`src/rtl/de2i_150_qsys_memory_stream_reader.sv`:
```
// Avalon-MM read master that streams a contiguous block of on-chip memory words
// out of a ready/valid Avalon-ST source, one packet per start command.
module de2i_150_qsys_memory_stream_reader #(
  parameter int ADDR_WIDTH = 14,
  parameter int DATA_WIDTH = 64,
  parameter int FIFO_DEPTH = 4
) (
  input  logic                    clk,
  input  logic                    reset,
  input  logic                    start,
  input  logic [ADDR_WIDTH-1:0]   base_address,
  input  logic [ADDR_WIDTH:0]     word_count,
  output logic                    busy,
  output logic                    done,
  output logic [ADDR_WIDTH-1:0]   m_address,
  output logic                    m_chipselect,
  output logic                    m_write,
  output logic [DATA_WIDTH/8-1:0] m_byteenable,
  output logic [DATA_WIDTH-1:0]   m_writedata,
  output logic                    m_clken,
  input  logic [DATA_WIDTH-1:0]   m_readdata,
  output logic [DATA_WIDTH-1:0]   st_data,
  output logic                    st_valid,
  input  logic                    st_ready,
  output logic                    st_startofpacket,
  output logic                    st_endofpacket
);

  localparam int PTR_WIDTH  = $clog2(FIFO_DEPTH);
  localparam int CNT_WIDTH  = ADDR_WIDTH + 1;
  localparam int CRED_WIDTH = PTR_WIDTH + 2;

  typedef enum logic [1:0] {IDLE, RUN, DRAIN} state_t;

  state_t                state, state_next;
  logic [ADDR_WIDTH-1:0] base_q;
  logic [CNT_WIDTH-1:0]  count_q, issued_q, delivered_q, last_index;
  logic                  inflight_q, done_q;
  logic [DATA_WIDTH-1:0] fifo_mem [FIFO_DEPTH];
  logic [PTR_WIDTH-1:0]  wr_ptr, rd_ptr;
  logic [PTR_WIDTH:0]    fifo_count;
  logic [CRED_WIDTH-1:0] credit_used;

  logic accept, issue, fifo_empty, pop, push, fifo_pop, last_pop;

  assign m_write      = 1'b0;
  assign m_byteenable = '1;
  assign m_writedata  = '0;
  assign m_clken      = 1'b1;

  assign busy         = (state != IDLE);
  assign done         = done_q;
  assign m_chipselect = issue;
  assign m_address    = base_q + issued_q[ADDR_WIDTH-1:0];

  assign accept      = (state == IDLE) && start;
  assign last_index  = count_q - CNT_WIDTH'(1);
  assign credit_used = CRED_WIDTH'(fifo_count) + CRED_WIDTH'(inflight_q);

  // With the buffer empty, the word returning from memory is presented directly
  // so that an unstalled stream keeps one word per cycle with a 2-cycle latency.
  assign fifo_empty = (fifo_count == '0);
  assign st_valid   = !fifo_empty || inflight_q;
  assign st_data    = !fifo_empty ? fifo_mem[rd_ptr] : (inflight_q ? m_readdata : '0);
  assign pop        = st_valid && st_ready;
  assign fifo_pop   = pop && !fifo_empty;
  assign push       = inflight_q && !(fifo_empty && pop);

  assign st_startofpacket = st_valid && (delivered_q == '0);
  assign st_endofpacket   = st_valid && (delivered_q == last_index);
  assign last_pop         = pop && st_endofpacket;

  always_comb begin
    // NOTE: every combinational output gets a default first, so no path leaves a latch.
    state_next = state;
    issue      = 1'b0;
    unique case (state)
      IDLE: if (start && word_count != '0) state_next = RUN;
      RUN: begin
        issue = (issued_q < count_q) && (credit_used < CRED_WIDTH'(FIFO_DEPTH));
        if (issue && issued_q == last_index) state_next = DRAIN;
      end
      DRAIN: if (last_pop) state_next = IDLE;
      default: state_next = IDLE;
    endcase
  end

  // NOTE: sequential state uses non-blocking assignments only, so every register
  // samples the pre-edge value of every other register.
  always_ff @(posedge clk) begin
    if (reset) begin
      state       <= IDLE;
      base_q      <= '0;
      count_q     <= '0;
      issued_q    <= '0;
      delivered_q <= '0;
      inflight_q  <= 1'b0;
      done_q      <= 1'b0;
      wr_ptr      <= '0;
      rd_ptr      <= '0;
      fifo_count  <= '0;
    end else begin
      state      <= state_next;
      inflight_q <= issue;
      done_q     <= (accept && word_count == '0) || (state == DRAIN && last_pop);

      if (accept) begin
        base_q      <= base_address;
        count_q     <= word_count;
        issued_q    <= '0;
        delivered_q <= '0;
      end else begin
        if (issue) issued_q <= issued_q + CNT_WIDTH'(1);
        if (pop)   delivered_q <= delivered_q + CNT_WIDTH'(1);
      end

      if (push)     wr_ptr <= wr_ptr + PTR_WIDTH'(1);
      if (fifo_pop) rd_ptr <= rd_ptr + PTR_WIDTH'(1);
      if (push && !fifo_pop)      fifo_count <= fifo_count + (PTR_WIDTH+1)'(1);
      else if (!push && fifo_pop) fifo_count <= fifo_count - (PTR_WIDTH+1)'(1);
    end
  end

  // NOTE: the buffer storage has no reset; occupancy is tracked by the reset
  // pointers and count, so stale contents are never presented.
  always_ff @(posedge clk) begin
    if (push) fifo_mem[wr_ptr] <= m_readdata;
  end

endmodule

```
`config.mk`:
```
export PLATFORM = asap7
export DESIGN_NAME = de2i_150_qsys_memory_stream_reader
export DESIGN_NICKNAME = d
export VERILOG_FILES = /design/src/rtl/de2i_150_qsys_memory_stream_reader.sv
export SDC_FILE = /design/constraint.sdc
export NUM_CORES = 1
export LEC_CHECK = 0
export BUFFER_PORTS_ARGS = -buffer_cell BUFx2_ASAP7_75t_R
export CORE_MARGIN = 1
export CORE_UTILIZATION = 45
export CORNER = BC
export DETAILED_ROUTE_END_ITERATION = 7
export GPL_TIMING_DRIVEN = 1
export PLACE_DENSITY = 0.76
export SLEW_MARGIN = 10
export SYNTH_ARGS = -nofsm -noshare
export SYNTH_HDL_FRONTEND = slang
export SYNTH_SLANG_ARGS = --single-unit
```
`constraint.sdc`:
```
# times in ps, capacitances in fF
create_clock -name clk -period 770 [get_ports clk]
set_input_delay 115.5 -clock clk [delete_from_list [all_inputs] [get_ports clk]]
set_output_delay 115.5 -clock clk [all_outputs]
set_load 1 [all_outputs]
```
`asap7_excerpts/config.mk`:
```
# From asap7/config.mk (excerpt)
# The design's config.mk overrides what is set with ?=.
export DONT_USE_CELLS          = *x1p*_ASAP7* *xp*_ASAP7*
export DONT_USE_CELLS          += SDF* ICG*
export MIN_ROUTING_LAYER       ?= M2
export MIN_CLK_ROUTING_LAYER   ?= M4
export MAX_ROUTING_LAYER       ?= M7
```
`asap7_excerpts/tech.lef`:
```
# From asap7/lef/asap7_tech_1x_201209.lef (excerpt)
LAYER M2
  TYPE ROUTING ;
  DIRECTION HORIZONTAL ;
  WIDTH 0.018 ;
  PITCH 0.045 0.036 ;
END M2
LAYER M3
  TYPE ROUTING ;
  DIRECTION VERTICAL ;
  PITCH 0.036 ;
  WIDTH 0.018 ;
END M3
LAYER M4
  TYPE ROUTING ;
  DIRECTION HORIZONTAL ;
  PITCH 0.048 ;
  WIDTH 0.024 ;
END M4
LAYER M5
  TYPE ROUTING ;
  DIRECTION VERTICAL ;
  PITCH 0.048 ;
  WIDTH 0.024 ;
END M5
LAYER M6
  TYPE ROUTING ;
  DIRECTION HORIZONTAL ;
  PITCH 0.064 ;
  WIDTH 0.032 ;
END M6
LAYER M7
  TYPE ROUTING ;
  DIRECTION VERTICAL ;
  PITCH 0.064 ;
  WIDTH 0.032 ;
  TYPE ROUTING ;
  DIRECTION VERTICAL ;
END M7
# From asap7/lef/asap7sc7p5t_28_R_1x_220121a.lef (excerpt)
SITE asap7sc7p5t
  CLASS CORE ;
  SIZE 0.054 BY 0.270 ;
END asap7sc7p5t
```
`asap7_excerpts/setRC.tcl`:
```
# From asap7/setRC.tcl (excerpt)
# kohm/um and fF/um, for estimates until the routed wires are extracted.
set_layer_rc -layer M2 -resistance 4.62311E-02 -capacitance 1.84542E-01
set_layer_rc -layer M3 -resistance 3.63251E-02 -capacitance 1.53955E-01
set_layer_rc -layer M4 -resistance 2.03083E-02 -capacitance 1.89434E-01
set_layer_rc -layer M5 -resistance 1.93005E-02 -capacitance 1.71593E-01
set_layer_rc -layer M6 -resistance 1.18619E-02 -capacitance 1.76146E-01
set_layer_rc -layer M7 -resistance 1.25311E-02 -capacitance 1.47030E-01
set_wire_rc -signal -resistance 3.23151E-02 -capacitance 1.73323E-01
set_wire_rc -clock -resistance 5.13971E-02 -capacitance 1.44549E-01
```
`asap7_excerpts/cells.lib`:
```
/* An excerpt, not the whole library; the values are those that the flow read. It holds, for a
   selection of cell families, the type with the most instances after synthesis of the first run.
   Some cells of the worst setup path after synthesis of the first run are included. Some of that
   path's arcs have their delay table, with only the index points near the path's slews and loads.
   Where several tables fit an arc's edges, the slowest sets its delay; tables that set no delay on
   this path are left out. All files have the units and conditions of the first. Other cells,
   attributes and tables are omitted. */
/* asap7/lib/NLDM/asap7sc7p5t_AO_RVT_FF_nldm_211120.lib.gz */
library (asap7sc7p5t_AO_RVT_FF_nldm_211120) {
  delay_model : table_lookup;
  capacitive_load_unit (1,ff);
  leakage_power_unit : "1pW";
  time_unit : "1ps";
  voltage_unit : "1V";
  nom_temperature : 0;
  nom_voltage : 0.77;
  operating_conditions (PVT_0P77V_0C) {
    process : 1;
    temperature : 0;
    voltage : 0.77;
  }
  cell (AO21x1_ASAP7_75t_R) {
    area : 0.08748;
    leakage_power () {
      value : 82.0151;
    }
    pin (Y) {
      direction : output;
      function : "(A1 * A2) + (B)";
    }
    pin (A1) {
      direction : input;
      capacitance : 0.620008;
      rise_capacitance : 0.620008;
      fall_capacitance : 0.611597;
    }
    pin (A2) {
      direction : input;
      capacitance : 0.634173;
      rise_capacitance : 0.634173;
      fall_capacitance : 0.634001;
    }
    pin (B) {
      direction : input;
      capacitance : 0.634463;
      rise_capacitance : 0.626818;
      fall_capacitance : 0.634463;
    }
  }
}
/* asap7/lib/NLDM/asap7sc7p5t_INVBUF_RVT_FF_nldm_220122.lib.gz */
library (asap7sc7p5t_INVBUF_RVT_FF_nldm_211120) {
  lu_table_template (delay_template_7x7_x1) {
    variable_1 : input_net_transition;
    variable_2 : total_output_net_capacitance;
  }
  cell (BUFx2_ASAP7_75t_R) {
    area : 0.0729;
    leakage_power () {
      value : 86.9786;
    }
    pin (Y) {
      direction : output;
      function : "A";
      timing () {
        related_pin : "A";
        timing_sense : positive_unate;
        timing_type : combinational;
        cell_fall (delay_template_7x7_x1) {
          index_1 ("10, 20, 40");
          index_2 ("5.76, 11.52, 23.04");
          values ( \
            "21.0313, 27.9712, 41.4448", \
            "24.1683, 31.066, 44.5322", \
            "29.1814, 36.1697, 49.6531" \
          );
        }
      }
    }
    pin (A) {
      direction : input;
      capacitance : 0.577042;
      rise_capacitance : 0.577042;
      fall_capacitance : 0.576706;
    }
  }
  cell (INVx1_ASAP7_75t_R) {
    area : 0.04374;
    leakage_power () {
      value : 32.6162;
    }
    pin (Y) {
      direction : output;
      function : "!A";
      timing () {
        related_pin : "A";
        timing_sense : negative_unate;
        timing_type : combinational;
        cell_fall (delay_template_7x7_x1) {
          index_1 ("20, 40, 80, 160");
          index_2 ("0.72, 1.44, 2.88");
          values ( \
            "7.4414, 10.1602, 14.3589", \
            "9.35102, 13.0167, 18.6943", \
            "11.6061, 16.525, 24.021", \
            "14.0438, 20.6049, 30.6629" \
          );
        }
      }
    }
    pin (A) {
      direction : input;
      capacitance : 0.683716;
      rise_capacitance : 0.683678;
      fall_capacitance : 0.683716;
    }
  }
}
/* asap7/lib/NLDM/asap7sc7p5t_SIMPLE_RVT_FF_nldm_211120.lib.gz */
library (asap7sc7p5t_SIMPLE_RVT_FF_nldm_250407) {
  lu_table_template (delay_template_7x7) {
    variable_1 : input_net_transition;
    variable_2 : total_output_net_capacitance;
  }
  cell (FAx1_ASAP7_75t_R) {
    area : 0.20412;
    pin (CON) {
      direction : output;
      function : "(!A * !B) + (!A * !CI) + (!B * !CI)";
      timing () {
        related_pin : "CI";
        timing_sense : negative_unate;
        timing_type : combinational;
        when : "(A * !B)";
        cell_fall (delay_template_7x7) {
          index_1 ("10, 20");
          index_2 ("1.44, 2.88");
          values ( \
            "15.5025, 21.48", \
            "18.5059, 24.4997" \
          );
        }
      }
    }
    pin (SN) {
      direction : output;
      function : "(A * B * !CI) + (A * !B * CI) + (!A * B * CI) + (!A * !B * !CI)";
    }
    pin (A) {
      direction : input;
      capacitance : 2.04328;
      rise_capacitance : 2.04328;
      fall_capacitance : 2.0414;
    }
    pin (B) {
      direction : input;
      capacitance : 2.24198;
      rise_capacitance : 2.23871;
      fall_capacitance : 2.24198;
    }
    pin (CI) {
      direction : input;
      capacitance : 1.65129;
      rise_capacitance : 1.64904;
      fall_capacitance : 1.65129;
    }
  }
  cell (NOR2x1_ASAP7_75t_R) {
    area : 0.08748;
    cell_leakage_power : 45.8729;
    leakage_power () {
      value : 45.8729;
    }
    pin (Y) {
      direction : output;
      function : "(!A * !B)";
      timing () {
        related_pin : "A";
        timing_sense : negative_unate;
        timing_type : combinational;
        cell_rise (delay_template_7x7) {
          index_1 ("10, 20");
          index_2 ("0.72, 1.44, 2.88");
          values ( \
            "8.09743, 10.0696, 13.8263", \
            "9.68593, 12.0373, 16.2116" \
          );
        }
      }
    }
    pin (A) {
      direction : input;
      capacitance : 1.08944;
      rise_capacitance : 1.05275;
      fall_capacitance : 1.08944;
    }
    pin (B) {
      direction : input;
      capacitance : 1.10419;
      rise_capacitance : 1.10419;
      fall_capacitance : 1.10223;
    }
  }
  cell (XNOR2x2_ASAP7_75t_R) {
    area : 0.16038;
    pin (Y) {
      direction : output;
      function : "(A * B) + (!A * !B)";
      timing () {
        related_pin : "B";
        timing_sense : non_unate;
        timing_type : combinational;
        cell_rise (delay_template_7x7) {
          index_1 ("5, 10");
          index_2 ("1.44, 2.88, 5.76");
          values ( \
            "20.2804, 22.5535, 26.6155", \
            "21.748, 24.0141, 28.081" \
          );
        }
      }
    }
    pin (A) {
      direction : input;
      capacitance : 1.08224;
      rise_capacitance : 1.07583;
      fall_capacitance : 1.08224;
    }
    pin (B) {
      direction : input;
      capacitance : 1.01434;
      rise_capacitance : 1.01434;
      fall_capacitance : 0.918217;
    }
  }
}
/* asap7/lib/NLDM/asap7sc7p5t_SEQ_RVT_FF_nldm_220123.lib */
library (asap7sc7p5t_SEQ_RVT_FF_nldm_220123) {
  lu_table_template (delay_template_7x7) {
    variable_1 : input_net_transition;
    variable_2 : total_output_net_capacitance;
  }
  cell (DFFHQNx1_ASAP7_75t_R) {
    area : 0.2916;
    leakage_power () {
      value : 150.698;
    }
    pin (QN) {
      direction : output;
      function : "IQN";
      timing () {
        related_pin : "CLK";
        timing_sense : non_unate;
        timing_type : rising_edge;
        cell_fall (delay_template_7x7) {
          index_1 ("5, 10");
          index_2 ("0.72, 1.44, 2.88");
          values ( \
            "32.221, 35.789, 41.5655", \
            "33.746, 37.3171, 43.095" \
          );
        }
      }
    }
    pin (CLK) {
      direction : input;
      capacitance : 0.52201;
      rise_capacitance : 0.517449;
      fall_capacitance : 0.52201;
    }
    pin (D) {
      direction : input;
      capacitance : 0.62135;
      rise_capacitance : 0.62135;
      fall_capacitance : 0.619256;
    }
    ff (IQN,IQNN) {
      clocked_on : "CLK";
      next_state : "!D";
    }
  }
}
```
# The excerpt's cells in the synthesized netlist of the first run

Cells by type:

| library cell     | count | total area (µm²) |
|---|---|---|
| AO21x1           | 461   | 40.328 |
| NOR2x1           | 333   | 29.131 |
| DFFHQNx1         | 328   | 95.645 |
| BUFx2            | 224   | 16.330 |
| INVx1            | 192   | 8.398 |
| XNOR2x2          | 41    | 6.576 |
| FAx1             | 4     | 0.816 |
| other types (33) | 502   | 52.007 |
| all cells        | 2085  | 249.231 |

# Slew, load and delay along the worst setup path after synthesis of the first run

Ideal clock, no wire load.

Path type: reg-to-output
Clock arrival at the launching flip-flop: 0.0 ps

Arc by arc:

| library cell | pins      | edges        | input slew (ps) | load (fF) | cell delay (ps) | arrival at the output (ps) |
|---|---|---|---|---|---|---|
| DFFHQNx1     | CLK to QN | rise to fall | 0.0             | 0.58      | 30.0            | 30.0 |
| BUFx2        | A to Y    | fall to fall | 12.0            | 6.04      | 22.0            | 52.0 |
| NOR2x1       | A to Y    | fall to rise | 18.0            | 1.65      | 12.2            | 64.2 |
| FAx1         | CI to CON | rise to fall | 17.7            | 1.65      | 18.7            | 82.9 |
| FAx1         | CI to CON | fall to rise | 27.6            | 1.76      | 25.8            | 108.7 |
| INVx1        | A to Y    | rise to fall | 40.4            | 1.65      | 13.9            | 122.6 |
| FAx1         | CI to CON | fall to rise | 17.2            | 1.70      | 22.4            | 145.0 |
| INVx1        | A to Y    | rise to fall | 39.0            | 1.08      | 11.0            | 156.0 |
| MAJx2        | C to Y    | fall to fall | 13.8            | 1.08      | 21.1            | 177.2 |
| MAJx2        | C to Y    | fall to fall | 8.0             | 2.16      | 21.6            | 198.7 |
| MAJx2        | C to Y    | fall to fall | 10.8            | 1.08      | 20.4            | 219.1 |
| MAJx2        | C to Y    | fall to fall | 8.1             | 2.16      | 21.6            | 240.7 |
| MAJx2        | C to Y    | fall to fall | 11.1            | 1.08      | 20.5            | 261.1 |
| MAJx2        | C to Y    | fall to fall | 8.6             | 2.16      | 21.7            | 282.9 |
| MAJx2        | C to Y    | fall to fall | 11.2            | 1.08      | 20.5            | 303.4 |
| MAJx2        | C to Y    | fall to fall | 8.7             | 0.92      | 19.6            | 322.9 |
| XNOR2x2      | B to Y    | fall to rise | 7.8             | 1.00      | 20.4            | 343.3 |

Arrival time: 343.3 ps
Required time: 654.5 ps
Slack: 311.2 ps

==> metrics, run 1 <==
WL final=4930 um; grt ovf=0; Rows=86; GRT Total Usage=8.81%; CTS clk-pin slew, worst paths=23 ps; Die Area=652 um2; worst slack, placed=285 ps; CTS Hold Bufs=0; Fill cells=2677; postcts setup bufs=0; Worst-Skew Late Latency=70 ps; CP max-delay cell=DFFHQNx1; Max Slew Vio Count=0; Leak Pwr=165 nW; nets=2245; fin worst setup slack=210 ps; first-pass GRT wire length=7730 um; Detailed Routing Iterations Pass 1=4; Critical Path RT=655 ps; core area=545 um2; Tmin final=560 ps; number of H-tree levels=1; ANT nets after route=0; endpoints failing setup=0; post-DR vias/cell=7.43; vias in the first global route=16300; clock root buffer=BUFx8; slowest stage delay, CP=56 ps; Slew HR=12.6%; total power draw=2.42 mW; Die Ht=25.5 um; cell mode on critical path=MAJx2; CTS sink cnt=328; Max FO, Critical Path=7; M4 WL post-DR=503 um; post-synthesis sequential area ratio=38.4%; area grow syn2layout=5.55%; synth warn=1; Final HPWL DP=3160 um; num ports=255; mapped cell area=249 um2; maximum root-to-sink buffer count=3; crit share post-route=72.7%; largest net degree at the start of global routing=100; final count of hold timing violations=0; Initial Util=45.7%; CP startpoint kind=flop; M3 WL=2410 um; worst vdd ir=0.00297 V; Synth cell types=40; M2 Routed Length=1840 um; ANT cells=0; Top FF cell, synth=DFFHQNx1; worst slew pin tran=280 ps; maximum clock rate=1.79 GHz; hold crit path type=flop to flop; CP Cell Sequence=NOR2x1, FAx1, FAx1, INVx1, FAx1, INVx1, MAJx2, MAJx2, MAJx2, MAJx2, MAJx2, MAJx2, MAJx2, MAJx2, XNOR2x2, BUFx2; drt drc=0; Post-synth ARST share=0%; post-cts sizing count=0; IO buf count=180; RD Place Congestion=0.551; Setup Crit Path Kind=flop to primary output; Worst Clk Skew=8.61 ps; Max-Cap Viols=0; via total after detailed routing=17300; crit path DAT=444 ps; CTS tree=done; Post-Syn Area per Cell=0.120 um2; Syn Inst Count=2085; post-route setup TNS=0 ps; RSZ-0062 raised after global routing=false; Initial DRC Count=292; layout cell share with drive strength beyond 1=21.9%; Die X=25.5 um; Power Dens Cells=9210 nW/um2; #FFs+latches synth=328; status=finished clean; CP endpoint kind=primary output; drt wl/cell=2.12 um; cts bufs inserted=18
==> final timing paths <==
| check | from | end | slack (ps) | cells after the start |
|---|---|---|---|---|
| setup / recovery | issued_q[0] | m_address[12] | 210 | 16 |
| hold / removal | rd_ptr[0] | flop | 40 | 2 |
| hold reg to reg | rd_ptr[0] | flop | 40 | 2 |
| setup reg to reg | fifo_count[0] | fifo_mem[0][44] | 356 | 6 |
==> cell families (layout without fill, tap and decap cells) <==
logic type,after synthesis,in the layout,share of synthesized area (%)
compound gates,606,606,23.1
xor+xnor,66,66,4.25
fa+ha+maj,19,19,1.12
buf+inv,417,416,9.98
flops,328,328,38.4
other cells,2,74,0.0351
simple gates,647,647,23.1
==> registers in the layout (all words and copies together), names as in the netlist, named ones only <==
| signal | count |
|---|---|
| base_q | 14 |
| issued_q | 15 |
| fifo_mem | 256 |
| done | 1 |
| wr_ptr | 2 |
| state | 2 |
| count_q | 15 |
| fifo_count | 3 |
| rd_ptr | 2 |
| delivered_q | 15 |
| inflight_q | 1 |
==> placed cells by master (no fill, tap or decap), drive strengths merged <==
| master | n |
|---|---|
| FA | 4 |
| TIELO | 65 |
| TIEHI | 9 |
| DFFHQN | 328 |
| MAJ | 15 |
| AO31 | 1 |
| OA222 | 2 |
| AO21 | 461 |
| AND2 | 26 |
| AO22 | 3 |
| AND3 | 105 |
| AO32 | 2 |
| OAI21 | 7 |
| AND5 | 5 |
| NAND3 | 1 |
| NAND2 | 100 |
| OR2 | 9 |
| OA211 | 104 |
| AOI21 | 8 |
| AO221 | 2 |
| BUF | 219 |
| AND4 | 13 |
| OR4 | 6 |
| XNOR2 | 42 |
| AOI211 | 2 |
| NOR3 | 2 |
| OR3 | 41 |
| OAI22 | 1 |
| XOR2 | 24 |
| OA22 | 1 |
| OA21 | 12 |
| OR5 | 6 |
| NOR2 | 333 |
| INV | 197 |
==> through the flow <==
| stage | utilization [%] | cell area, um2 | instances | hold slack [ps] |
|---|---|---|---|---|
| after floorplan | - | 252 | 2157 | 38.5 |
| after global placement | 46.9 | 256 | 2296 | 42.4 |
| after detailed placement | 46.9 | 256 | 2296 | 43.0 |
| after CTS | 48.2 | 263 | 2328 | 43.2 |
| after global routing | 48.2 | 263 | 2328 | 43.3 |
| final | 48.2 | 263 | 2328 | 40.5 |
==> area by class of cell <==
cell class / instances / area (um2) / area share (%)
Tap cell: 172 / 5.02 / 1.91
Inverter: 192 / 8.40 / 3.19
Clock inverter: 5 / 0.394 / 0.150
Tie cell: 74 / 3.24 / 1.23
Multi-Input combinational cell: 1338 / 129 / 49.1
Clock buffer: 27 / 6.90 / 2.62
Sequential cell: 328 / 95.7 / 36.4
Timing Repair Buffer: 192 / 14.2 / 5.41
==> power by group <==
part / switching [mW] / leakage, nW / total, mW / internal [mW]
logic: 0.417 / 112 / 0.930 / 0.513
clock network: 0.230 / 7.03 / 0.481 / 0.251
registers: 0.131 / 46.4 / 1.01 / 0.880
total: 0.778 / 165 / 2.42 / 1.64
==> critical path: cells and delay by family, from the launching register on <==
| kind | cells | cell delay [ps] |
|---|---|---|
| xor gates and xnor gates | 1 | 20 |
| adders and majority gates | 11 | 241 |
| buffers and inverters | 3 | 39 |
| DFF | 1 | 56 |
| and+or+nand+nor | 1 | 16 |
==> Yosys cell counts, drive strengths merged (2+ instances only) <==
cell type	instances	area, um2
NOR3	2	0.321
AND3	105	9.19
AO221	2	0.292
INV	192	8.40
AND4	13	1.34
OA222	2	0.350
AOI211	2	0.350
MAJ	15	1.97
AO21	461	40.3
AO22	3	0.394
DFFHQN	328	95.6
XNOR2	42	6.75
OR2	9	0.875
OR5	6	0.700
OA21	12	1.22
NAND2	100	8.75
AOI21	8	0.933
XOR2	24	3.85
NOR2	333	29.1
FA	4	0.816
AND2	26	2.27
OR3	41	3.73
OA211	104	12.1
OAI21	7	0.816
OR4	6	0.612
AO32	2	0.233
BUF	225	16.5
AND5	5	0.583
==> routing by layer <==
layer  part of all wire, %  GRT usage, %  up-vias
M1                       -             -     6846
M2                      37          20.1     9289
M3                      49          18.7      976
M4                      10          2.08      191
M5                     3.5          1.82        2
M6                       0             0        0
M7                       0             0        -
(Power assumes the default switching activity.)
==> run 2: changes to the inputs <==
- ABC_AREA: not set -> 1
- PLACE_DENSITY: 0.76 -> 0.79
- clock period: 770 -> 490 ps (I/O delays scaled with it)
==> metrics, run 2 <==
Buf/Inv on CP=3 (unchanged); number of H-tree levels=1 (unchanged); CTS tree=done (unchanged); compound-cell area share of the yosys netlist=28.4% (was 23.1%); Initial Util=45.6% (was 45.7%); maximum clock rate=2.22 GHz; Initial DRC Count=244 (was 292); Worst Clk Skew=4.96 ps (was 8.61 ps); CP startpoint kind=flop (unchanged); Leak Pwr=165 nW (about the same); Max FO, Critical Path=5 (was 7); Critical Path RT=417 ps (was 655 ps); fin worst setup slack=40.1 ps (was 210 ps); IO buf count=180 (unchanged); Power Dens Cells=15200 nW/um2 (was 9210 nW/um2); most common cell after layout, fill and taps aside=AO21x1 (unchanged); Crit path max-delay family=compound AO/OA/AOI/OAI gates (was adder cells); Biggest register=fifo_mem (unchanged); RR Startpoint=fifo_count[0] (unchanged); most frequent cells in the layout=AO21x1 (476), NOR2x1 (327), DFFHQNx1 (326) (was AO21x1 (461), NOR2x1 (333), DFFHQNx1 (327)); first-pass GRT wire length=7950 um (was 7730 um); GRT Total Usage=8.92% (was 8.81%); max reg flops=256 (unchanged); simple-gate share of the synthesized area=19.9% (was 23.1%); post-route setup TNS=0 ps (unchanged); clock root buffer=BUFx8 (unchanged); Max-Cap Viols=0 (unchanged); slowest stage delay, CP=52 ps (was 56 ps); Cell Area, Placed=262 um2 (was 256 um2); Post-synth ARST share=0% (unchanged); post-cts sizing count=0 (unchanged); hold crit path type=primary input to flop (was flop to flop); Tmin final=450 ps; multi-input logic area=136 um2 (was 129 um2); #FFs+latches synth=328 (unchanged); layout cell share with drive strength beyond 1=26.3% (was 21.9%); adder-cell share of the synthesized area=0.476% (was 1.12%); Min-Delay Startpoint=base_address[1] (was rd_ptr[0]); Setup Crit Path Kind=flop to primary output (unchanged); area grow syn2layout=6.58% (was 5.55%); Die X=25.8 um (was 25.5 um); Area contributors post-synth=DFFHQNx1 (38%), AO21x1 (16%), NOR2x1 (11%), BUFx2 (6.0%), OA21x2 (5.3%) (was DFFHQNx1 (38%), AO21x1 (16%), NOR2x1 (12%), BUFx2 (6.6%), OA211x2 (4.9%)); hold path endpoint=base_q[1]; ANT nets after route=0 (unchanged); Die Area=664 um2 (was 652 um2); worst slew pin tran=238 ps (was 280 ps); Fill cells=2578 (was 2677); grt ovf=0 (unchanged); Synth cell types=42 (was 40); status=finished clean (unchanged); Rows=87 (was 86); Seq. cell area=95.7 um2 (unchanged); reg-to-reg endpoint=delivered_q[11] (was fifo_mem[0][44]); final instance area=271 um2 (was 263 um2); cts bufs inserted=19 (was 18); WL final=5000 um (was 4930 um); Worst-Skew Late Latency=67 ps (was 70 ps); Final HPWL DP=3410 um (was 3160 um); CP Cell Sequence=INVx1, FAx1, FAx1, INVx1, FAx1, AOI211x1, AO21x1, NOR2x1, OA22x2, AO21x1, AO21x1, XOR2x2, BUFx2 (was NOR2x1, FAx1, FAx1, INVx1, FAx1, INVx1, MAJx2, MAJx2, MAJx2, MAJx2, MAJx2, MAJx2, MAJx2, MAJx2, XNOR2x2, BUFx2); top cell type's share of synthesized area=37.7% (was 38.4%); RSZ-0062 raised after global routing=false (unchanged); ANT cells=0 (unchanged); crit path DAT=376 ps (was 444 ps); top post-synthesis cells by count=AO21x1 (476), NOR2x1 (329), DFFHQNx1 (328) (was AO21x1 (461), NOR2x1 (333), DFFHQNx1 (328)); Syn Inst Count=2062 (was 2085); Top FF cell, synth=DFFHQNx1 (unchanged); synth warn=1 (unchanged); maximum root-to-sink buffer count=3 (unchanged); CTS clk-pin slew, worst paths=13 ps (was 23 ps); num ports=255 (unchanged); final core area utilization=48.6% (was 48.2%); crit share post-route=91.8%; CTS Hold Bufs=0 (unchanged); worst vdd ir=0.00466 V (was 0.00297 V); core area=557 um2 (was 545 um2); postcts setup bufs=0 (unchanged); Yosys top cell by area=DFFHQNx1 (unchanged); R2R cell count=12 (was 6); R2R Setup Slk=173 ps (was 356 ps); post-synthesis sequential area ratio=37.7% (was 38.4%); drt drc=0 (unchanged); nets=2241 (was 2245); largest family of logic cells by synthesized area=compound AO/OA/AOI/OAI gates (was simple AND/OR/NAND/NOR gates); count leader, synth=AO21x1 (unchanged); Post-Syn Area per Cell=0.123 um2 (was 0.120 um2); RD Place Congestion=0.586 (was 0.551); post-DR vias/cell=7.27 (was 7.43); Detailed Routing Iterations Pass 1=4 (unchanged); Die Ht=25.8 um (was 25.5 um); CP endpoint kind=primary output (unchanged); Slew HR=25.6% (was 12.6%); Max Slew Vio Count=0 (unchanged); final count of hold timing violations=0 (unchanged); CP max-delay cell=DFFHQNx1 (unchanged); vias in the first global route=16100 (was 16300); post-synthesis xor/xnor area fraction=4.49% (was 4.25%); via total after detailed routing=16900 (was 17300); endpoints failing setup=0 (unchanged); worst slack, placed=114 ps (was 285 ps); drt wl/cell=2.15 um (was 2.12 um); largest net degree at the start of global routing=99 (was 100); CTS sink cnt=328 (unchanged); mapped cell area=254 um2 (was 249 um2); Hold Path Depth=2 (unchanged)
## run 2: through the flow
step	hold slack [ps]	instances	total power, mW
after floorplan	42.1	2134	2.99
after global placement	43.4	2293	3.29
after detailed placement	43.9	2293	3.31
after CTS	17.5	2326	4.14
after global routing	14.3	2326	4.25
final	18.0	2326	4.13
## run 2: how the worst max path moves through the flow
stage,end,start,depth (start not counted)
after detailed placement,m_address[12],issued_q[1],13
final,m_address[12],issued_q[1],13
after CTS,m_address[12],issued_q[1],13
after global placement,m_address[12],issued_q[1],13
after global routing,m_address[12],issued_q[1],13
after floorplan,m_address[12],issued_q[1],12
## run 2: cells by family after synthesis
family / Yosys count
compound gates: 735
xor+xnor: 71
fa+ha+maj: 7
buf+inv: 371
flops: 328
other cells: 2
simple gates: 548
## run 2: final cells by class
cell class / instances / area share [%]
Sequential cell: 328 / 35.3
Clock inverter: 4 / 0.151
Inverter: 154 / 2.50
Tap cell: 174 / 1.87
Multi-Input combinational cell: 1361 / 50.1
Clock buffer: 29 / 3.05
Tie cell: 74 / 1.20
Timing Repair Buffer: 202 / 5.77
## run 2: report_power, final
| group | total [mW] | internal (mW) | leakage [nW] | switching (mW) |
|---|---|---|---|---|
| Combinational | 1.67 | 0.921 | 110 | 0.748 |
| Sequential | 1.61 | 1.43 | 46.1 | 0.180 |
| Clock | 0.850 | 0.484 | 8.55 | 0.366 |
| Total | 4.13 | 2.83 | 165 | 1.29 |
## run 2: routing by layer
metal	GRT usage (%)	routed length [um]
M2	20.7	1960
M3	18.4	2420
M4	2.22	449
M5	1.90	175
M6	0	0
M7	0	0
==> run 3: changes to the inputs <==
- CORE_UTILIZATION: 45 -> 54
- CTS_BUF_LIST: not set -> BUFx8_ASAP7_75t_R
- PLACE_DENSITY: 0.79 -> 0.9
==> metrics, run 3 (synthesized netlist as in run 2, its figures left out) <==
via total after detailed routing=17200 (was 16900); Critical Path Start=issued_q[1] (unchanged); Slew HR=20.8% (was 25.6%); worst vdd ir=0.00707 V (was 0.00466 V); number of H-tree levels=2 (was 1); vias in the first global route=16500 (was 16100); Worst Clk Skew=3.82 ps (was 4.96 ps); Tmin final=448 ps (was 450 ps); Die Area=561 um2 (was 664 um2); drt drc=0 (unchanged); Detailed Routing Iterations Pass 1=4 (unchanged); Die Ht=23.7 um (was 25.8 um); clock root buffer=BUFx8 (unchanged); layout cell share with drive strength beyond 1=26.7% (was 26.3%); final count of hold timing violations=0 (unchanged); CP startpoint kind=flop (unchanged); maximum root-to-sink buffer count=3 (unchanged); CP max-delay cell=DFFHQNx1 (unchanged); ANT nets after route=0 (unchanged); most frequent cells in the layout=AO21x1 (476), NOR2x1 (327), DFFHQNx1 (326) (unchanged); Biggest register=fifo_mem (unchanged); core area=468 um2 (was 557 um2); reg-to-reg endpoint=delivered_q[11] (unchanged); Max Slew Vio Count=0 (unchanged); RD Place Congestion=0.570 (was 0.586); ANT cells=0 (unchanged); CP endpoint kind=primary output (unchanged); IO buf count=180 (unchanged); Worst-Skew Late Latency=63 ps (was 67 ps); area grow syn2layout=6.51% (was 6.58%); Setup Crit Path Kind=flop to primary output (unchanged); crit share post-route=91.4% (was 91.8%); Final HPWL DP=3360 um (was 3410 um); post-cts sizing count=0 (unchanged); RSZ-0062 raised after global routing=false (unchanged); first-pass GRT wire length=7900 um (was 7950 um); Power Dens Cells=15000 nW/um2 (was 15200 nW/um2); CTS Hold Bufs=0 (unchanged); nets=2261 (was 2241); RR Startpoint=fifo_count[1] (was fifo_count[0]); Die X=23.7 um (was 25.8 um); cts bufs inserted=38 (was 19); grt ovf=0 (unchanged); status=finished clean (unchanged); M3 WL=2420 um (about the same); CTS clk-pin slew, worst paths=13 ps (about the same); Fill cells=2149 (was 2578); WL final=4930 um (was 5000 um); M2 Routed Length=1760 um (was 1960 um); CTS sink cnt=328 (unchanged); Max FO, Critical Path=5 (unchanged); GRT Total Usage=10.4% (was 8.92%); max reg flops=256 (unchanged); final instance area=271 um2 (about the same); Rows=80 (was 87); Initial DRC Count=379 (was 244); post-route setup TNS=0 ps (unchanged); endpoints failing setup=0 (unchanged); R2R Setup Slk=171 ps (was 173 ps); worst slew pin tran=254 ps (was 238 ps); drt wl/cell=2.10 um (was 2.15 um); Leak Pwr=164 nW (was 165 nW); CP Cell Sequence=INVx1, FAx1, FAx1, INVx1, FAx1, AOI211x1, AO21x1, NOR2x1, OA22x2, AO21x1, AO21x1, XOR2x2, BUFx2 (unchanged); slowest stage delay, CP=51 ps (was 52 ps); Highest Signal Layer=M5 (unchanged); M4 WL post-DR=568 um (was 449 um); Max-Cap Viols=0 (unchanged); Cell Area, Placed=262 um2 (about the same); hold path endpoint=base_q[2] (was base_q[1]); Min-Delay Startpoint=base_address[2] (was base_address[1]); hold crit path type=primary input to flop (unchanged); Initial Util=54.3% (was 45.6%); Hold Path Depth=2 (unchanged); R2R cell count=12 (unchanged); maximum clock rate=2.23 GHz (was 2.22 GHz); crit path DAT=374 ps (was 376 ps); largest net degree at the start of global routing=87 (was 99); CTS tree=done (unchanged); Critical Path RT=417 ps (about the same); most common cell after layout, fill and taps aside=AO21x1 (unchanged); postcts setup bufs=0 (unchanged); num ports=255 (unchanged); post-DR vias/cell=7.34 (was 7.27)
-- run 3: power breakdown --
part           leakage, nW  switching (mW)  internal [mW]
logic                  110           0.755          0.919
clock network         7.13           0.362          0.408
registers             46.1           0.180           1.43
-- run 3: worst max path at each step --
stage / cells past startpoint / to / slack [ps]
6_report: 13 / m_address[12] / 42
5_1_grt: 13 / m_address[12] / 27
4_1_cts: 13 / m_address[12] / 39
3_5_place_dp: 13 / m_address[12] / 109
3_3_place_gp: 13 / m_address[12] / 113
2_1_floorplan: 12 / m_address[12] / 141
-- run 3: metal layers --
layer,vias to the layer above,GRT usage [%]
M1,6847,-
M2,9171,23.2
M3,1013,22.0
M4,189,2.99
M5,0,2.53
M6,0,0
M7,-,0
-- run 3: metrics by stage --
step	cells	util [%]	setup slack (ps)	hold WS, ps	power (mW)
6_report	2347	57.8	42.1	24.5	4.05
5_1_grt	2347	57.8	26.9	19.8	4.17
4_1_cts	2347	57.8	39.1	21.3	4.05
3_5_place_dp	2280	56.0	109	44.1	3.30
3_3_place_gp	2280	56.0	113	43.7	3.28
2_1_floorplan	2134	-	141	42.1	2.99
-- run 3: final cells by class --
class | count | area (um2) | share of cell area [%]
clock buffer | 43 | 7.52 | 2.78
clock inverter | 24 | 1.22 | 0.453
inverter | 154 | 6.78 | 2.51
multi-input combinational | 1361 | 136 | 50.1
sequential | 328 | 95.7 | 35.4
tap | 160 | 4.67 | 1.72
tie | 74 | 3.24 | 1.20
timing repair buffer | 203 | 15.8 | 5.83
-- run 3: critical path, delay by kind of cell, from the launching register on --
kind	cells	cell delay, ps
compound gates	5	97
fa+ha+maj	3	78
flops	1	51
buf+inv	3	50
xor+xnor	1	23
simple gates	1	9
